File: src/rtl/logic_sweep.sv
// rtl/logic_sweep.sv - programmable N-input boolean function with live output and exhaustive truth-table sweep
module logic_sweep #(
   parameter int N = 5,
   parameter logic [2**N-1:0] TT_INIT = 32'hFF14_1414
) (
   input  logic              clk,
   input  logic              rst_n,
   input  logic              cfg_we,
   input  logic [2**N-1:0]   cfg_tt,
   input  logic [N-1:0]      in_vec,
   output logic              z,
   input  logic              start,
   input  logic              abort,
   output logic              busy,
   output logic              done,
   output logic              sweep_valid,
   output logic [N-1:0]      sweep_idx,
   output logic              sweep_z,
   output logic [N:0]        ones_cnt
);

   typedef enum logic [1:0] {IDLE, SWEEP, DONE} state_t;

   localparam logic [N-1:0] IDX_ONE  = 1;
   localparam logic [N-1:0] IDX_LAST = '1;

   state_t          state;
   logic [2**N-1:0] tt;
   logic [N-1:0]    idx;

   // idx rests at 0 outside SWEEP (wrap on completion, clear on abort), so it drives sweep_idx directly
   assign sweep_valid = busy;
   assign sweep_idx   = idx;
   assign sweep_z     = busy & tt[idx];

   always_ff @(posedge clk or negedge rst_n) begin
      if (!rst_n) begin
         state    <= IDLE;
         tt       <= TT_INIT;
         idx      <= '0;
         z        <= 1'b0;
         ones_cnt <= '0;
         busy     <= 1'b0;
         done     <= 1'b0;
      end else begin
         z <= tt[in_vec];
         case (state)
            IDLE: begin
               done <= 1'b0;
               if (cfg_we)
                  tt <= cfg_tt;
               if (start) begin
                  state    <= SWEEP;
                  busy     <= 1'b1;
                  idx      <= '0;
                  ones_cnt <= '0;
               end
            end
            SWEEP: begin
               // abort wins over completion and discards the current cycle's count
               if (abort) begin
                  state <= IDLE;
                  busy  <= 1'b0;
                  idx   <= '0;
               end else begin
                  ones_cnt <= ones_cnt + {{N{1'b0}}, tt[idx]};
                  idx      <= idx + IDX_ONE;
                  if (idx == IDX_LAST) begin
                     state <= DONE;
                     busy  <= 1'b0;
                     done  <= 1'b1;
                  end
               end
            end
            DONE: begin
               state <= IDLE;
               done  <= 1'b0;
            end
            default: begin
               state <= IDLE;
               busy  <= 1'b0;
               done  <= 1'b0;
            end
         endcase
      end
   end

endmodule

File: config.mk
export PLATFORM = ihp-sg13g2
export DESIGN_NAME = logic_sweep
export DESIGN_NICKNAME = d
export VERILOG_FILES = /design/src/rtl/logic_sweep.sv
export SDC_FILE = /design/constraint.sdc
export NUM_CORES = 1
export LEC_CHECK = 0
export ABC_AREA = 1
export BUFFER_PORTS_ARGS = -buffer_cell sg13g2_buf_4
export CORE_ASPECT_RATIO = 0.75
export CORE_MARGIN = 22
export CORE_UTILIZATION = 55
export DETAILED_ROUTE_END_ITERATION = 10
export PLACE_DENSITY = 0.81
export SLEW_MARGIN = 20
export SYNTH_ARGS = -nofsm -noshare
export SYNTH_HDL_FRONTEND = slang
export SYNTH_SLANG_ARGS = --single-unit
File: constraint.sdc
create_clock -name clk -period 4.1 [get_ports clk]
set_clock_uncertainty 0.2 [all_clocks]
set_input_delay 0.82 -clock clk [delete_from_list [all_inputs] [get_ports clk]]
set_output_delay 0.82 -clock clk [all_outputs]
set_load 0.005 [all_outputs]
File: ihp-sg13g2_excerpts/config.mk
# Some lines of ihp-sg13g2/config.mk
# The design's config.mk overrides what is set with ?=.
export DONT_USE_CELLS += \
sg13g2_lgcp_1 \
sg13g2_sighold \
sg13g2_slgcp_1 \
sg13g2_dfrbp_2
export MIN_ROUTING_LAYER    ?= Metal2
export MAX_ROUTING_LAYER    ?= Metal5
File: ihp-sg13g2_excerpts/tech.lef
# Some lines of ihp-sg13g2/lef/sg13g2_tech.lef
LAYER Metal2
  TYPE ROUTING ;
  DIRECTION VERTICAL ;
  PITCH 0.48 ;
  WIDTH 0.20 ;
END Metal2
LAYER Metal3
  TYPE ROUTING ;
  DIRECTION HORIZONTAL ;
  PITCH 0.42 ;
  WIDTH 0.20 ;
END Metal3
LAYER Metal4
  TYPE ROUTING ;
  DIRECTION VERTICAL ;
  PITCH 0.48 ;
  WIDTH 0.20 ;
END Metal4
LAYER Metal5
  TYPE ROUTING ;
  DIRECTION HORIZONTAL ;
  PITCH 0.42 ;
  WIDTH 0.20 ;
END Metal5
# Some lines of ihp-sg13g2/lef/sg13g2_stdcell.lef
SITE CoreSite
  CLASS CORE ;
  SIZE 0.48 BY 3.78 ;
END CoreSite
File: ihp-sg13g2_excerpts/setRC.tcl
# Some lines of ihp-sg13g2/setRC.tcl
# kohm/um and pF/um, for estimates until the routed wires are extracted.
set_layer_rc -layer Metal2 -resistance 2.53519E-03 -capacitance 1.69121E-04
set_layer_rc -layer Metal3 -resistance 1.54329E-03 -capacitance 1.82832E-04
set_layer_rc -layer Metal4 -resistance 6.31424E-04 -capacitance 1.66454E-04
set_layer_rc -layer Metal5 -resistance 6.84051E-04 -capacitance 8.57431E-05
set_wire_rc -signal -resistance 2.07259E-03 -capacitance 1.73072E-04
set_wire_rc -clock -resistance 2.48603E-03 -capacitance 1.44812E-04
File: ihp-sg13g2_excerpts/cells.lib
/* An excerpt, not the whole library; the values are those that the flow read. It holds, for a
   selection of cell families, the type with the most instances after synthesis of the first run. It
   also covers part of the worst setup path after synthesis of the first run. Some of that path's
   arcs have their delay table, in full. Everything else is left out. */
/* ihp-sg13g2/lib/sg13g2_stdcell_typ_1p20V_25C.lib */
library (sg13g2_stdcell_typ_1p20V_25C) {
  delay_model : table_lookup;
  capacitive_load_unit (1,pf);
  leakage_power_unit : "1pW";
  time_unit : "1ns";
  voltage_unit : "1V";
  nom_temperature : 25;
  nom_voltage : 1.2;
  operating_conditions (sg13g2_stdcell_typ_1p20V_25C) {
    process : 1;
    temperature : 25;
    voltage : 1.2;
  }
  lu_table_template (TIMING_DELAY_7x7ds1) {
    variable_1 : input_net_transition;
    variable_2 : total_output_net_capacitance;
  }
  cell (sg13g2_a21oi_1) {
    area : 9.072;
    cell_leakage_power : 114.477;
    pin (Y) {
      direction : "output";
      function : "!((A1*A2)+B1)";
    }
    pin (A1) {
      direction : "input";
      capacitance : 0.00301392;
    }
    pin (A2) {
      direction : "input";
      capacitance : 0.00304949;
    }
    pin (B1) {
      direction : "input";
      capacitance : 0.00287829;
    }
  }
  cell (sg13g2_dfrbpq_1) {
    area : 48.9888;
    cell_leakage_power : 510.516;
    pin (Q) {
      direction : "output";
      function : "IQ";
    }
    pin (CLK) {
      direction : "input";
      capacitance : 0.00276968;
    }
    pin (D) {
      direction : "input";
      capacitance : 0.00141962;
    }
    pin (RESET_B) {
      direction : "input";
      capacitance : 0.00508666;
    }
    ff (IQ,IQN) {
      clear : "RESET_B'";
      clocked_on : "CLK";
      next_state : "D";
    }
  }
  cell (sg13g2_inv_1) {
    area : 5.4432;
    cell_leakage_power : 63.0032;
    pin (Y) {
      direction : "output";
      function : "!(A)";
    }
    pin (A) {
      direction : "input";
      capacitance : 0.00286745;
    }
  }
  cell (sg13g2_inv_8) {
    area : 18.144;
    pin (Y) {
      direction : "output";
      function : "!(A)";
      timing () {
        related_pin : "A";
        timing_sense : negative_unate;
        timing_type : combinational;
        cell_fall (TIMING_DELAY_7x7ds1) {
          index_1 ("0.0186, 0.0966, 0.174, 0.3294, 0.6408, 1.263, 2.5074");
          index_2 ("0.001, 0.1872, 0.312, 0.5184, 0.864, 1.44, 2.4");
          values ( \
            "0.0159371, 0.0723144, 0.107146, 0.164706, 0.26106, 0.421597, 0.689141", \
            "0.0310848, 0.117886, 0.155919, 0.214725, 0.311194, 0.471667, 0.73927", \
            "0.0387197, 0.151832, 0.196554, 0.260868, 0.359994, 0.520693, 0.788143", \
            "0.0482215, 0.202612, 0.260273, 0.338249, 0.449549, 0.617043, 0.885419", \
            "0.0610033, 0.277622, 0.355669, 0.458757, 0.597622, 0.791836, 1.07819", \
            "0.0778976, 0.381385, 0.493128, 0.634615, 0.822966, 1.07065, 1.41234", \
            "0.0993741, 0.516814, 0.678424, 0.88408, 1.14375, 1.48657, 1.93235" \
          );
        }
      }
    }
    pin (A) {
      direction : "input";
      capacitance : 0.0224507;
    }
  }
  cell (sg13g2_nand2_1) {
    area : 7.2576;
    cell_leakage_power : 81.2456;
    pin (Y) {
      direction : "output";
      function : "!(A*B)";
      timing () {
        related_pin : "B";
        timing_sense : negative_unate;
        timing_type : combinational;
        cell_rise (TIMING_DELAY_7x7ds1) {
          index_1 ("0.0186, 0.0966, 0.174, 0.3294, 0.6408, 1.263, 2.5074");
          index_2 ("0.001, 0.0234, 0.039, 0.0648, 0.108, 0.18, 0.3");
          values ( \
            "0.0264791, 0.090237, 0.133536, 0.204924, 0.324401, 0.523744, 0.855106", \
            "0.0522366, 0.133473, 0.178013, 0.249646, 0.36911, 0.568743, 0.899858", \
            "0.0659379, 0.1681, 0.217453, 0.29175, 0.411651, 0.610547, 0.942475", \
            "0.0840519, 0.222351, 0.284003, 0.369849, 0.497313, 0.699015, 1.03054", \
            "0.106256, 0.301444, 0.384298, 0.495999, 0.649235, 0.869541, 1.20945", \
            "0.131124, 0.403961, 0.522651, 0.673976, 0.877915, 1.15026, 1.53505", \
            "0.154918, 0.530652, 0.699457, 0.919187, 1.20134, 1.57142, 2.06205" \
          );
        }
      }
    }
    pin (A) {
      direction : "input";
      capacitance : 0.00288593;
    }
    pin (B) {
      direction : "input";
      capacitance : 0.00297812;
    }
  }
  cell (sg13g2_o21ai_1) {
    area : 9.072;
    cell_leakage_power : 126.64;
    pin (Y) {
      direction : "output";
      function : "!((A1+A2)*B1)";
    }
    pin (A1) {
      direction : "input";
      capacitance : 0.00337155;
    }
    pin (A2) {
      direction : "input";
      capacitance : 0.0033406;
    }
    pin (B1) {
      direction : "input";
      capacitance : 0.00320963;
    }
  }
}
# The excerpt's cells in the synthesized netlist of the first run
[synth_cells_by_type] cell_type="nand2_1" n=73 area_um2=529.8
[synth_cells_by_type] cell_type="dfrbpq_1" n=48 area_um2=2351.5
[synth_cells_by_type] cell_type="o21ai_1" n=40 area_um2=362.9
[synth_cells_by_type] cell_type="inv_1" n=33 area_um2=179.6
[synth_cells_by_type] cell_type="a21oi_1" n=31 area_um2=281.2
[synth_cells_by_type] cell_type="inv_8" n=1 area_um2=18.1
[synth_cells_by_type] cell_type="other types (19)" n=108 area_um2=1130.2
[synth_cells_by_type] cell_type="all cells" n=334 area_um2=4853.4

# Slew, load and delay along the worst setup path after synthesis of the first run
# No wires, ideal clock.
[synth_launch] path_type="flip-flop to output port" launch_clk_at_ns=0.0000
[synth_arcs] cell_type="dfrbpq_1" arc="CLK->Q" edge_in_out="rise->rise" input_slew_ns=0.0000 load_pF=0.0223 cell_delay_ns=0.2094 t_out_ns=0.2094
[synth_arcs] cell_type="buf_16" arc="A->X" edge_in_out="rise->rise" input_slew_ns=0.0990 load_pF=0.0564 cell_delay_ns=0.1056 t_out_ns=0.3149
[synth_arcs] cell_type="inv_8" arc="A->Y" edge_in_out="rise->fall" input_slew_ns=0.0314 load_pF=0.0343 cell_delay_ns=0.0294 t_out_ns=0.3443
[synth_arcs] cell_type="buf_16" arc="A->X" edge_in_out="fall->fall" input_slew_ns=0.0215 load_pF=0.0343 cell_delay_ns=0.0704 t_out_ns=0.4147
[synth_arcs] cell_type="nand2_2" arc="A->Y" edge_in_out="fall->rise" input_slew_ns=0.0225 load_pF=0.0031 cell_delay_ns=0.0245 t_out_ns=0.4392
[synth_arcs] cell_type="nand3_1" arc="B->Y" edge_in_out="rise->fall" input_slew_ns=0.0244 load_pF=0.0022 cell_delay_ns=0.0627 t_out_ns=0.5019
[synth_arcs] cell_type="nor2b_1" arc="B_N->Y" edge_in_out="fall->fall" input_slew_ns=0.0538 load_pF=0.0029 cell_delay_ns=0.0785 t_out_ns=0.5804
[synth_arcs] cell_type="nand2_1" arc="B->Y" edge_in_out="fall->rise" input_slew_ns=0.0243 load_pF=0.0031 cell_delay_ns=0.0345 t_out_ns=0.6150
[synth_arcs] cell_type="nand3_1" arc="B->Y" edge_in_out="rise->fall" input_slew_ns=0.0312 load_pF=0.0084 cell_delay_ns=0.1026 t_out_ns=0.7175
[synth_arcs] cell_type="nand2_2" arc="B->Y" edge_in_out="fall->rise" input_slew_ns=0.0947 load_pF=0.0113 cell_delay_ns=0.0671 t_out_ns=0.7846
[synth_arcs] cell_type="and2_1" arc="A->X" edge_in_out="rise->rise" input_slew_ns=0.0500 load_pF=0.0050 cell_delay_ns=0.0916 t_out_ns=0.8762
[synth_capture] t_arrival_ns=0.8762 required_time_ns=3.0800 slack_ns=2.2038

==> results.md, run 1 <==
* Status: complete, no violations
* Post-Layout Cell Count at between 400 and 500
* R2R cell count at 13
* Final setup vio count at 0
* Setup CP Type: register to output pin
* Initial antenna violation count at 0
* Crit-path cells: buf_1, buf_1, nand2_1, nand3_1, nand2_1, nor2b_1, nand2_1, nand3_1, nand2_2, and2_1, buf_4
* CP Buf/Inv Count at 3
* Final setup TNS at 0 ns
* Placer Congestion at 0.513
* Crit end category: output pin
* Avg Cell Area, Syn at 14.5 µm²
* Yosys warnings at 1
* Syn_nets at between 300 and 400
* WL final at 10,300 µm
* Comb power frac at about a fifth
* CP required at 3.08 ns
* Clk pwr share at ~15%
* Remaining DRCs at 0
* Power share of the sequential group at between 60% and 70%
* Root Buffer: buf_4
* Worst hold start: tt[30]
* Via density at 5.92
* Port-buffer cells at 57
* # IOs at 58
* Slew Viols, Final at 0
* Tap Count at 0
* Congestion Overflow GR at 0
* Fillers at 447
* Hold Crit Class: register to register
* Net Switching at approximately 0.26 mW
* Area grow syn2layout at 19.3%
* Flop2flop setup slack at ~2.0 ns
* Num CTS Buffers at 9
* Hold Path Stages at 2
* Period utilization at 64.2%
* Max-fanout violation count at 0
* Fin. Hold Viols at 0
* Worst-margin pin slew at about 0.25 ns
* Post-CTS sizing at 0
* Max_slew headroom at approximately 90%
* Most frequent cells in the layout: 73 x nand2_1, 66 x buf_4, 48 x dfrbpq_1, 40 x o21ai_1, 33 x inv_1
* Hold buffer count at cts at 0
* Startpoint Class: register
* Vias in the first global route at 2,554
* Clock Latency Late Sink at ~0.24 ns
* Die height at 125 µm
* Clock Path Buffers at 2
* Most used cell, CP: nand2_1
* Crit-path max FO at 8
* Routed len/inst at ~25 µm
* Cell count after synthesis at ~330
* Largest stage delay, worst path at about 0.3 ns
* Leakage at approximately 210 nW
* ANT cells at 0
* Num rows at 21
* Via count at ~2,400
* #FFs+latches synth at 48
* Cell Area, Synth at roughly 4900 µm²
* Peak VDD IR at between 3 and 4 mV
* Final ANT Viol Nets at 0
* Total GRT Usage at under 10%
* Global-route wire length before repair at ~16,000 µm
* CP arrival at between 1.5 and 2 ns
* Post-CTS Setup Bufs at 0
* Internal at 0.915 mW
* Starting DRT DRC Count at 152
* Critical path's top delay family: simple AND/OR/NAND/NOR gates
* Drt first pass iters at 4
* Slowest CP cell: dfrbpq_1
* Min Tclk post-route at between 2 and 3 ns
* Initial Util at a little under three fifths
* CTS clk-pin slew, worst paths at around 0.050 ns
* WHS Endpoint: tt[30]
* HPWL after detailed placement at ~8400 µm
* CTS Sinks at 48
* Maxcap violations at 0
* Switch share at a little over a fifth
* H-tree levels at 3
* Total power at about 1.2 mW
* Max Fclk at between 300 and 400 MHz
* Width of the die at roughly 150 µm
* # nets final at 456
* TritonCTS clock tree: built
* Commonest non-fill, non-tap cell in the layout: nand2_1
* Sequential-to-total area share from yosys stat at about half
* RSZ-0062 raised after global routing: false
* Dpl cells at roughly 400
* Die ar. at approximately 19,000 µm²
* RR Endpoint: ones_cnt[5]
* Power per Cell Area at about 200 nW/µm²
* Largest net degree at the start of global routing at 9
* Fraction of layout cells with a size suffix above 1 at between 10% and 20%
* Yosys cell types at 25
* Reg-to-Reg Start: sweep_idx[2]
* Core area at between 8000 and 9000 µm²
state kept, by name, summed over array words and instances, names as in the netlist:
| signal | count |
|---|---|
| tt | 32 |
| z | 1 |
| sweep_idx | 5 |
| busy | 1 |
| state | 2 |
| done | 1 |
| ones_cnt | 6 |
stage by stage:
| step | setup WS [ns] | utilization (%) | hold slack, ns | area, µm² |
|---|---|---|---|---|
| after floorplan | 2.20 | - | 0.0679 | 4850 |
| after global placement | 1.82 | 66.0 | 0.0805 | 5660 |
| after CTS | 1.49 | 67.5 | 0.102 | 5790 |
| after detailed placement | 1.77 | 66.0 | 0.0884 | 5660 |
| final | 1.47 | 67.5 | 0.101 | 5790 |
| after global routing | 1.36 | 67.5 | 0.124 | 5790 |
worst max-delay path by stage:
stage | to | start | depth (start not counted)
3_3_place_gp | sweep_z | sweep_idx[2] | 10
6_report | sweep_z | sweep_idx[2] | 11
4_1_cts | sweep_z | sweep_idx[2] | 11
3_5_place_dp | sweep_z | sweep_idx[2] | 10
2_1_floorplan | sweep_z | sweep_idx[2] | 10
5_1_grt | sweep_z | sweep_idx[2] | 10
worst register-to-register path, stage by stage, from the launching register on:
cell	delay, ns
dfrbpq_1	0.30
buf_1	0.20
buf_1	0.20
nand2_1	0.09
nand3_1	0.05
nand3_1	0.08
nand2_1	0.05
nand3_1	0.12
nand2_2	0.08
nand4_1	0.20
nor3_2	0.16
nand2_1	0.09
nand2b_1	0.06
nor2b_2	0.10
cells in the mapped netlist:
| master | instances | share of area, % |
|---|---|---|
| a21o_1 | 1 | 0.26 |
| a21oi_1 | 31 | 5.8 |
| a22oi_1 | 4 | 0.89 |
| and2_1 | 1 | 0.19 |
| buf_1 | 11 | 1.6 |
| buf_16 | 2 | 1.9 |
| buf_8 | 2 | 0.97 |
| dfrbpq_1 | 48 | 48 |
| inv_1 | 33 | 3.7 |
| inv_4 | 1 | 0.22 |
| inv_8 | 1 | 0.37 |
| mux2_1 | 7 | 2.6 |
| nand2_1 | 73 | 11 |
| nand2_2 | 2 | 0.45 |
| nand2b_1 | 16 | 3.0 |
| nand2b_2 | 1 | 0.30 |
| nand3_1 | 30 | 5.6 |
| nand4_1 | 1 | 0.22 |
| nor2_1 | 19 | 2.8 |
| nor2_2 | 3 | 0.67 |
| nor2b_1 | 4 | 0.75 |
| nor2b_2 | 1 | 0.26 |
| nor3_1 | 1 | 0.19 |
| nor3_2 | 1 | 0.34 |
| o21ai_1 | 40 | 7.5 |
power by group through the flow:
stage	Combinational, mW	Clock, mW	Sequential [mW]
after floorplan	0.138	0	0.760
after global placement	0.213	0	0.776
after detailed placement	0.221	0	0.777
after CTS	0.222	0.184	0.770
after global routing	0.248	0.201	0.777
final	0.223	0.181	0.769
final cells by class:
type,count,area (µm²),area share [%]
clock buffers,9,131,2.26
inverters,35,209,3.60
multi-input cells,236,2080,35.9
flip-flops and latches,48,2350,40.6
repair buffers,84,1020,17.7
kinds of logic after synthesis:
kind of cell,after synthesis,share of synthesized area (%)
compound gates,76,14.4
simple gates,153,25.7
mux,7,2.62
flops,48,48.5
buf+inv,50,8.79
routing by layer:
layer,vias to the layer above,track usage (%),wire length (µm)
Metal3,54,12.8,4830
Metal1,1286,-,-
Metal4,0,0,328
Metal2,1097,18.3,5130
Metal5,-,0,0
Note: power is estimated with default switching activity, not from simulation.
==> run 2: changes to the inputs <==
--- a/config.mk
+++ b/config.mk
@@ -9,9 +9,9 @@
 export BUFFER_PORTS_ARGS = -buffer_cell sg13g2_buf_4
 export CORE_ASPECT_RATIO = 0.75
 export CORE_MARGIN = 22
-export CORE_UTILIZATION = 55
+export CORE_UTILIZATION = 50
 export DETAILED_ROUTE_END_ITERATION = 10
-export PLACE_DENSITY = 0.81
+export PLACE_DENSITY = 0.77
 export SLEW_MARGIN = 20
 export SYNTH_ARGS = -nofsm -noshare
 export SYNTH_HDL_FRONTEND = slang
==> constraint.sdc (replaced) <==
create_clock -name clk -period 2.16 [get_ports clk]
set_clock_uncertainty 0.2 [all_clocks]
set_input_delay 0.432 -clock clk [delete_from_list [all_inputs] [get_ports clk]]
set_output_delay 0.432 -clock clk [all_outputs]
set_load 0.005 [all_outputs]
==> run 2 against run 1 <==
Effect of this change: hold slack lost 0.0050 ns; critical path type unchanged; sequential share of layout area shrank 0.23 points; total power grew 88%; count of clock-buffer cells in the layout is the same; via count shrank 2.2%.
==> results.md, run 2 (synthesis results as in run 1) <==
* Slew Viols, Final at 0 (unchanged)
* Via count at 2,383 (-2.2%)
* # IOs at 58 (unchanged)
* Clock Latency Late Sink at 0.23 ns (about the same)
* Beginning of the critical path: sweep_idx[2]
* Worst-margin pin slew at 0.253 ns (+0.00462 ns)
* Final setup TNS at 0 ns (unchanged)
* Most used cell, CP: nand2_1
* Max Fclk at 497 MHz
* Largest stage delay, worst path at 0.31 ns (about the same)
* Startpoint Class: register
* Fin. Hold Viols at 0 (unchanged)
* Via density at 5.74 (-2.9%)
* Largest register FFs at 32 (unchanged)
* CP arrival at 1.38 ns (-0.23 ns)
* WL final at 9930 µm (-3.4%)
* Width of the die at 158 µm (+3.5%)
* Top reg by flops: tt
* Slowest CP cell: dfrbpq_1
* WP depth at 11 (unchanged)
* Crit-path cells: inv_8, buf_1, a21oi_1, nand2_1, nand2_1, nand2_1, nand2_1, nand3_1, nand2_2, and2_1, buf_4
* CTS clk-pin slew, worst paths at 0.04 ns (about the same)
* RR Endpoint: ones_cnt[5]
* R2R cell count at 14 (+1)
* Internal at 1.74 mW (+90%)
* Tap Count at 0 (unchanged)
* Switch share at 21.3% (-0.67 points)
* Peak VDD IR at 3.91 mV (+14%)
* Global-route wire length before repair at 15,600 µm (-4.4%)
* Top Usage Layer GRT: Metal2
* Hold Crit Class: register to register
* Final ANT Viol Nets at 0 (unchanged)
* # nets final at 459 (+0.66%)
* Post-CTS sizing at 0 (unchanged)
* Fillers at 516 (+15%)
* Reg-to-Reg Start: sweep_idx[2]
* Critical path's top delay family: simple AND/OR/NAND/NOR gates
* Hold Path Stages at 2 (unchanged)
* Initial antenna violation count at 0 (unchanged)
* Power per Cell Area at 380 nW/µm² (+87%)
* Max-fanout violation count at 0 (unchanged)
* Routed len/inst at 23.9 µm (-4.1%)
* ANT cells at 0 (unchanged)
* Clock Path Buffers at 2 (unchanged)
* Die ar. at 20,400 µm² (+6.7%)
* GR Util Metal3 at 12.3% (-0.44 points)
* Flop2flop setup slack at 0.29 ns (-1.70 ns)
* Metal4 usage in global routing at 0% (unchanged)
* Metal2 GRT Util at 16.0% (-2.4 points)
* Vias in the first global route at 2,452 (-4.0%)
* Port-buffer cells at 57 (unchanged)
* Power share of the sequential group at 66.1% (+0.5 points)
* Initial Util at 51.5% (-5.1 points)
* Worst setup endpoint: sweep_z
* Root Buffer: buf_4
* Net Switching at 0.470 mW (+83%)
* HPWL after detailed placement at 8250 µm (-2.3%)
* Min Tclk post-route at 2.01 ns
* Crit-path max FO at 8 (unchanged)
* Core area at 9420 µm² (+9.9%)
* Maxcap violations at 0 (unchanged)
* Commonest non-fill, non-tap cell in the layout: nand2_1
* Period utilization at around 93%
* Num rows at 22 (+4.8%)
* Leakage at 255 nW (+24%)
* Setup CP Type: register to output pin
* Starting DRT DRC Count at 117 (-23%)
* Crit end category: output pin
* TritonCTS clock tree: built
* Clk pwr share at 15.1% (-0.3 points)
* Post-CTS Setup Bufs at 0 (unchanged)
* Area grow syn2layout at 20.0%
* H-tree levels at 3 (unchanged)
* Drt first pass iters at 4 (unchanged)
* Die height at 129 µm (+3.2%)
* Num CTS Buffers at 9 (unchanged)
* Hold buffer count at cts at 0 (unchanged)
* Total GRT Usage at 6.97% (-0.64 points)
* Final setup vio count at 0 (unchanged)
* Comb power frac at 18.8% (-0.2 points)
* Remaining DRCs at 0 (unchanged)
* CP Buf/Inv Count at 3 (unchanged)
* RSZ-0062 raised after global routing: false
* Max_slew headroom at 89.9% (-0.18 points)
* Fraction of layout cells with a size suffix above 1 at 19.8% (+1.3 points)
* CP required at 1.53 ns (-1.55 ns)
* Placer Congestion at 0.521 (+1.5%)
* Most frequent cells in the layout: 73 x nand2_1, 66 x buf_4, 48 x dfrbpq_1, 40 x o21ai_1, 33 x inv_1
* Largest net degree at the start of global routing at 9 (unchanged)
* Congestion Overflow GR at 0 (unchanged)
* Status: complete, no violations
* CTS Sinks at 48 (unchanged)
* Hold_ws at 0.0956 ns (-0.00505 ns)
## run 2: per-stage QoR
step / power (mW) / cells / area [µm²] / worst slack (ns) / utilization, %
after floorplan: 1.71 / 334 / 4850 / 0.571 / -
after global placement: 1.88 / 406 / 5690 / 0.366 / 60.4
after detailed placement: 1.89 / 406 / 5690 / 0.236 / 60.4
after CTS: 2.22 / 415 / 5820 / 0.0950 / 61.8
after global routing: 2.31 / 415 / 5820 / 0.0256 / 61.8
final: 2.21 / 415 / 5820 / 0.150 / 61.8
## run 2: cell type report
| class | instances | area [µm²] | share of cell area, % |
|---|---|---|---|
| multi-input combinational | 236 | 2080 | 35.6 |
| sequential | 48 | 2350 | 40.4 |
| clock buffer | 9 | 131 | 2.24 |
| timing repair buffer | 87 | 1060 | 18.1 |
| inverter | 35 | 209 | 3.58 |
## run 2: power groups by stage
stage	combinational (mW)	sequential, mW	clock, mW
after floorplan	0.262	1.44	0
after global placement	0.410	1.47	0
after detailed placement	0.414	1.48	0
after CTS	0.417	1.46	0.342
after global routing	0.465	1.47	0.373
final	0.415	1.46	0.334
## run 2: worst min-delay path by stage
stage            from     end  slack (ns)
4_1_cts        tt[30]  tt[30]        0.10
5_1_grt        tt[30]  tt[30]        0.12
3_5_place_dp     done    done        0.09
3_3_place_gp   tt[30]  tt[30]        0.08
6_report       tt[31]  tt[31]         0.1
2_1_floorplan  tt[30]  tt[30]        0.07
## run 2: tightest hold or removal path, stage by stage, from the launching register on
cell and delay [ns]:
dfrbpq_1 0.18, nand2_1 0.04, o21ai_1 0.04
## run 2: per-layer routing
layer   up-vias  wire (µm)
Metal5        -          0
Metal1     1296          -
Metal2     1026       4790
Metal4        0        254
Metal3       61       4880
==> run 3: changes to the inputs <==
--- a/config.mk
+++ b/config.mk
@@ -12,6 +12,7 @@
 export CORE_UTILIZATION = 50
 export DETAILED_ROUTE_END_ITERATION = 10
 export PLACE_DENSITY = 0.77
+export SETUP_SLACK_MARGIN = 0.5
 export SLEW_MARGIN = 20
 export SYNTH_ARGS = -nofsm -noshare
 export SYNTH_HDL_FRONTEND = slang
==> run 3 against run 2 <==
Effect of this change: register-to-register slack worse by 0.14 ns; flip-flop and latch count unchanged; sequential power is essentially flat; largest cell class unchanged; sequential share of layout area fell by 2.3 points; highest routed layer unchanged; total power is 3.4% higher; final cell count up 7.5%.
==> results.md, run 3 (synthesis results as in run 1) <==
* Status: complete, no violations
* Final ANT Viol Nets at 0 (unchanged)
* Initial antenna violation count at 0 (unchanged)
* Crit end category: register
* # nets final at 490 (+6.8%)
* Metal4 usage in global routing at 0% (unchanged)
* Num CTS Buffers at 9 (unchanged)
* Top reg by flops: tt
* Top Usage Layer GRT: Metal2
* # IOs at 58 (unchanged)
* Largest net degree at the start of global routing at 9 (unchanged)
* Initial Util at 51.5% (unchanged)
* Crit-path max FO at 8 (unchanged)
* CP required at 2.06 ns (+0.53 ns)
* Root Buffer: buf_4
* Fillers at 478 (-7.4%)
* Remaining DRCs at 0 (unchanged)
* Num rows at 22 (unchanged)
* Congestion Overflow GR at 0 (unchanged)
* Hold Crit Class: register to register
* Dpl cells at 406 (unchanged)
* RSZ-0062 raised after global routing: true
* H-tree levels at 3 (unchanged)
* Startpoint Class: register
* Peak VDD IR at 14.0 mV (+260%)
* Metal2 GRT Util at 17.6% (+1.6 points)
* Clock Path Buffers at 2 (unchanged)
* Clock Latency Late Sink at 0.23 ns (about the same)
* Fin. Hold Viols at 0 (unchanged)
* Tap Count at 0 (unchanged)
* Power per Cell Area at 370 nW/µm² (-2.6%)
* Max_slew headroom at 90.6% (+0.63 points)
* Area grow syn2layout at 27.4%
* Metal3 wire length at 5080 µm (+4.0%)
* WL final at 10,700 µm (+7.8%)
* ANT cells at 0 (unchanged)
* Maxcap violations at 0 (unchanged)
* Setup CP Type: register to register
* Max Fclk at 497 MHz (-0.18%)
* Routed len/inst at 24.0 µm (+0.26%)
* Die ar. at 20,400 µm² (unchanged)
* TritonCTS clock tree: built
* Worst-margin pin slew at 0.237 ns (-0.0159 ns)
* Final setup vio count at 0 (unchanged)
* GR Util Metal3 at 12.7% (+0.39 points)
* Min Tclk post-route at 2.01 ns (+0.00369 ns)
* Width of the die at 158 µm (unchanged)
* CTS Sinks at 48 (unchanged)
* Post-Layout Cell Count at 446 (+7.5%)
* Total GRT Usage at 7.43% (+0.45 points)
* Routed length on Metal4 at 462 µm (+82%)
* Core area at 9420 µm² (unchanged)
* Slew Viols, Final at 0 (unchanged)
* Final setup TNS at 0 ns (unchanged)
* Via count at 2,592 (+8.8%)
* Leakage at 243 nW (-4.8%)
* Placer Congestion at 0.521 (unchanged)
* Max-fanout violation count at 0 (unchanged)
* Dpl ws at 0.236 ns (unchanged)
* Period utilization at 93.2% (+0.17 points)
* Fraction of layout cells with a size suffix above 1 at 22.9% (+3.1 points)
* Drt first pass iters at 4 (unchanged)
* CP arrival at 1.92 ns (+0.54 ns)
* CTS clk-pin slew, worst paths at 0.04 ns (about the same)
* Starting DRT DRC Count at 153 (+31%)
* Commonest non-fill, non-tap cell in the layout: nand2_1
* Largest register FFs at 32 (unchanged)
* Wl on Metal2 at 5160 µm (+7.7%)
* Most frequent cells in the layout: 72 x nand2_1, 66 x buf_4, 45 x dfrbpq_1, 43 x buf_1, 40 x o21ai_1
* Vias in the first global route at 2,591 (+5.7%)
* Port-buffer cells at 57 (unchanged)
* HPWL after detailed placement at 8250 µm (unchanged)
* Setup WS post-layout at 0.146 ns (-0.00369 ns)
* Via density at 5.81 (+1.2%)
* Global-route wire length before repair at 16,600 µm (+6.5%)
* Die height at 129 µm (unchanged)
-- run 3: stage by stage --
step	hold slack (ns)	power (mW)	utilization, %	cell area [µm²]
6_report	0.0957	2.29	65.6	6180
3_3_place_gp	0.0774	1.88	60.4	5690
3_5_place_dp	0.0891	1.89	60.4	5690
5_1_grt	0.115	2.39	65.6	6180
2_1_floorplan	0.0679	1.71	-	4850
4_1_cts	0.103	2.27	65.1	6140
-- run 3: worst paths after layout --
kind | startpoint | endpoint | slack (ns) | cells past startpoint
worst max-delay path | sweep_idx[2] | ones_cnt[0] | 0.15 | 22
worst min-delay path | tt[31] | tt[31] | 0.1 | 2
worst max register to register | sweep_idx[2] | ones_cnt[0] | 0.15 | 22
worst min register to register | tt[31] | tt[31] | 0.1 | 2
max in group asynchronous | rst_n | tt[31] | 1.06 | 4
min in group asynchronous | rst_n | done | 0.19 | 1
-- run 3: critical path, cell delays in order, from the launching register on --
cell and delay, ns:
dfrbpq_2 0.26, buf_8 0.12, buf_1 0.07, nor2_2 0.04, nor2_2 0.05, nand2_1 0.06, nand2_1 0.04, nand2_1 0.05
nand2_1 0.05, nand3_1 0.10, buf_1 0.09, buf_1 0.06, buf_1 0.06, buf_1 0.06, buf_1 0.07, buf_1 0.07
buf_1 0.07, buf_1 0.06, buf_1 0.06, buf_1 0.07, nand3_1 0.05, nand3_1 0.07, o21ai_1 0.05
-- run 3: layout make-up --
type,instances,area [µm²],area share (%)
Clock buffer,9,131,2.11
Timing Repair Buffer,118,1390,22.5
Multi-Input combinational cell,236,2100,33.9
Sequential cell,48,2360,38.1
Inverter,35,209,3.38
-- run 3: repair_timing --
action	4_1_cts	5_1_grt
setup endpoints to repair	5	6
pin swaps	8	5
setup buffers	29	2
gates resized for setup	19	9
hold buffers	0	0
-- run 3: per-layer routing --
layer   vias up  part of all wire [%]
Metal1     1361                     -
Metal2     1134                    48
Metal3       97                    47
Metal4        0                   4.3
Metal5        -                     0
-- run 3: where the power goes --
part           total [mW]  switching [mW]  internal (mW)
registers            1.46          0.0796           1.38
logic               0.491           0.241          0.250
clock network       0.332           0.179          0.153
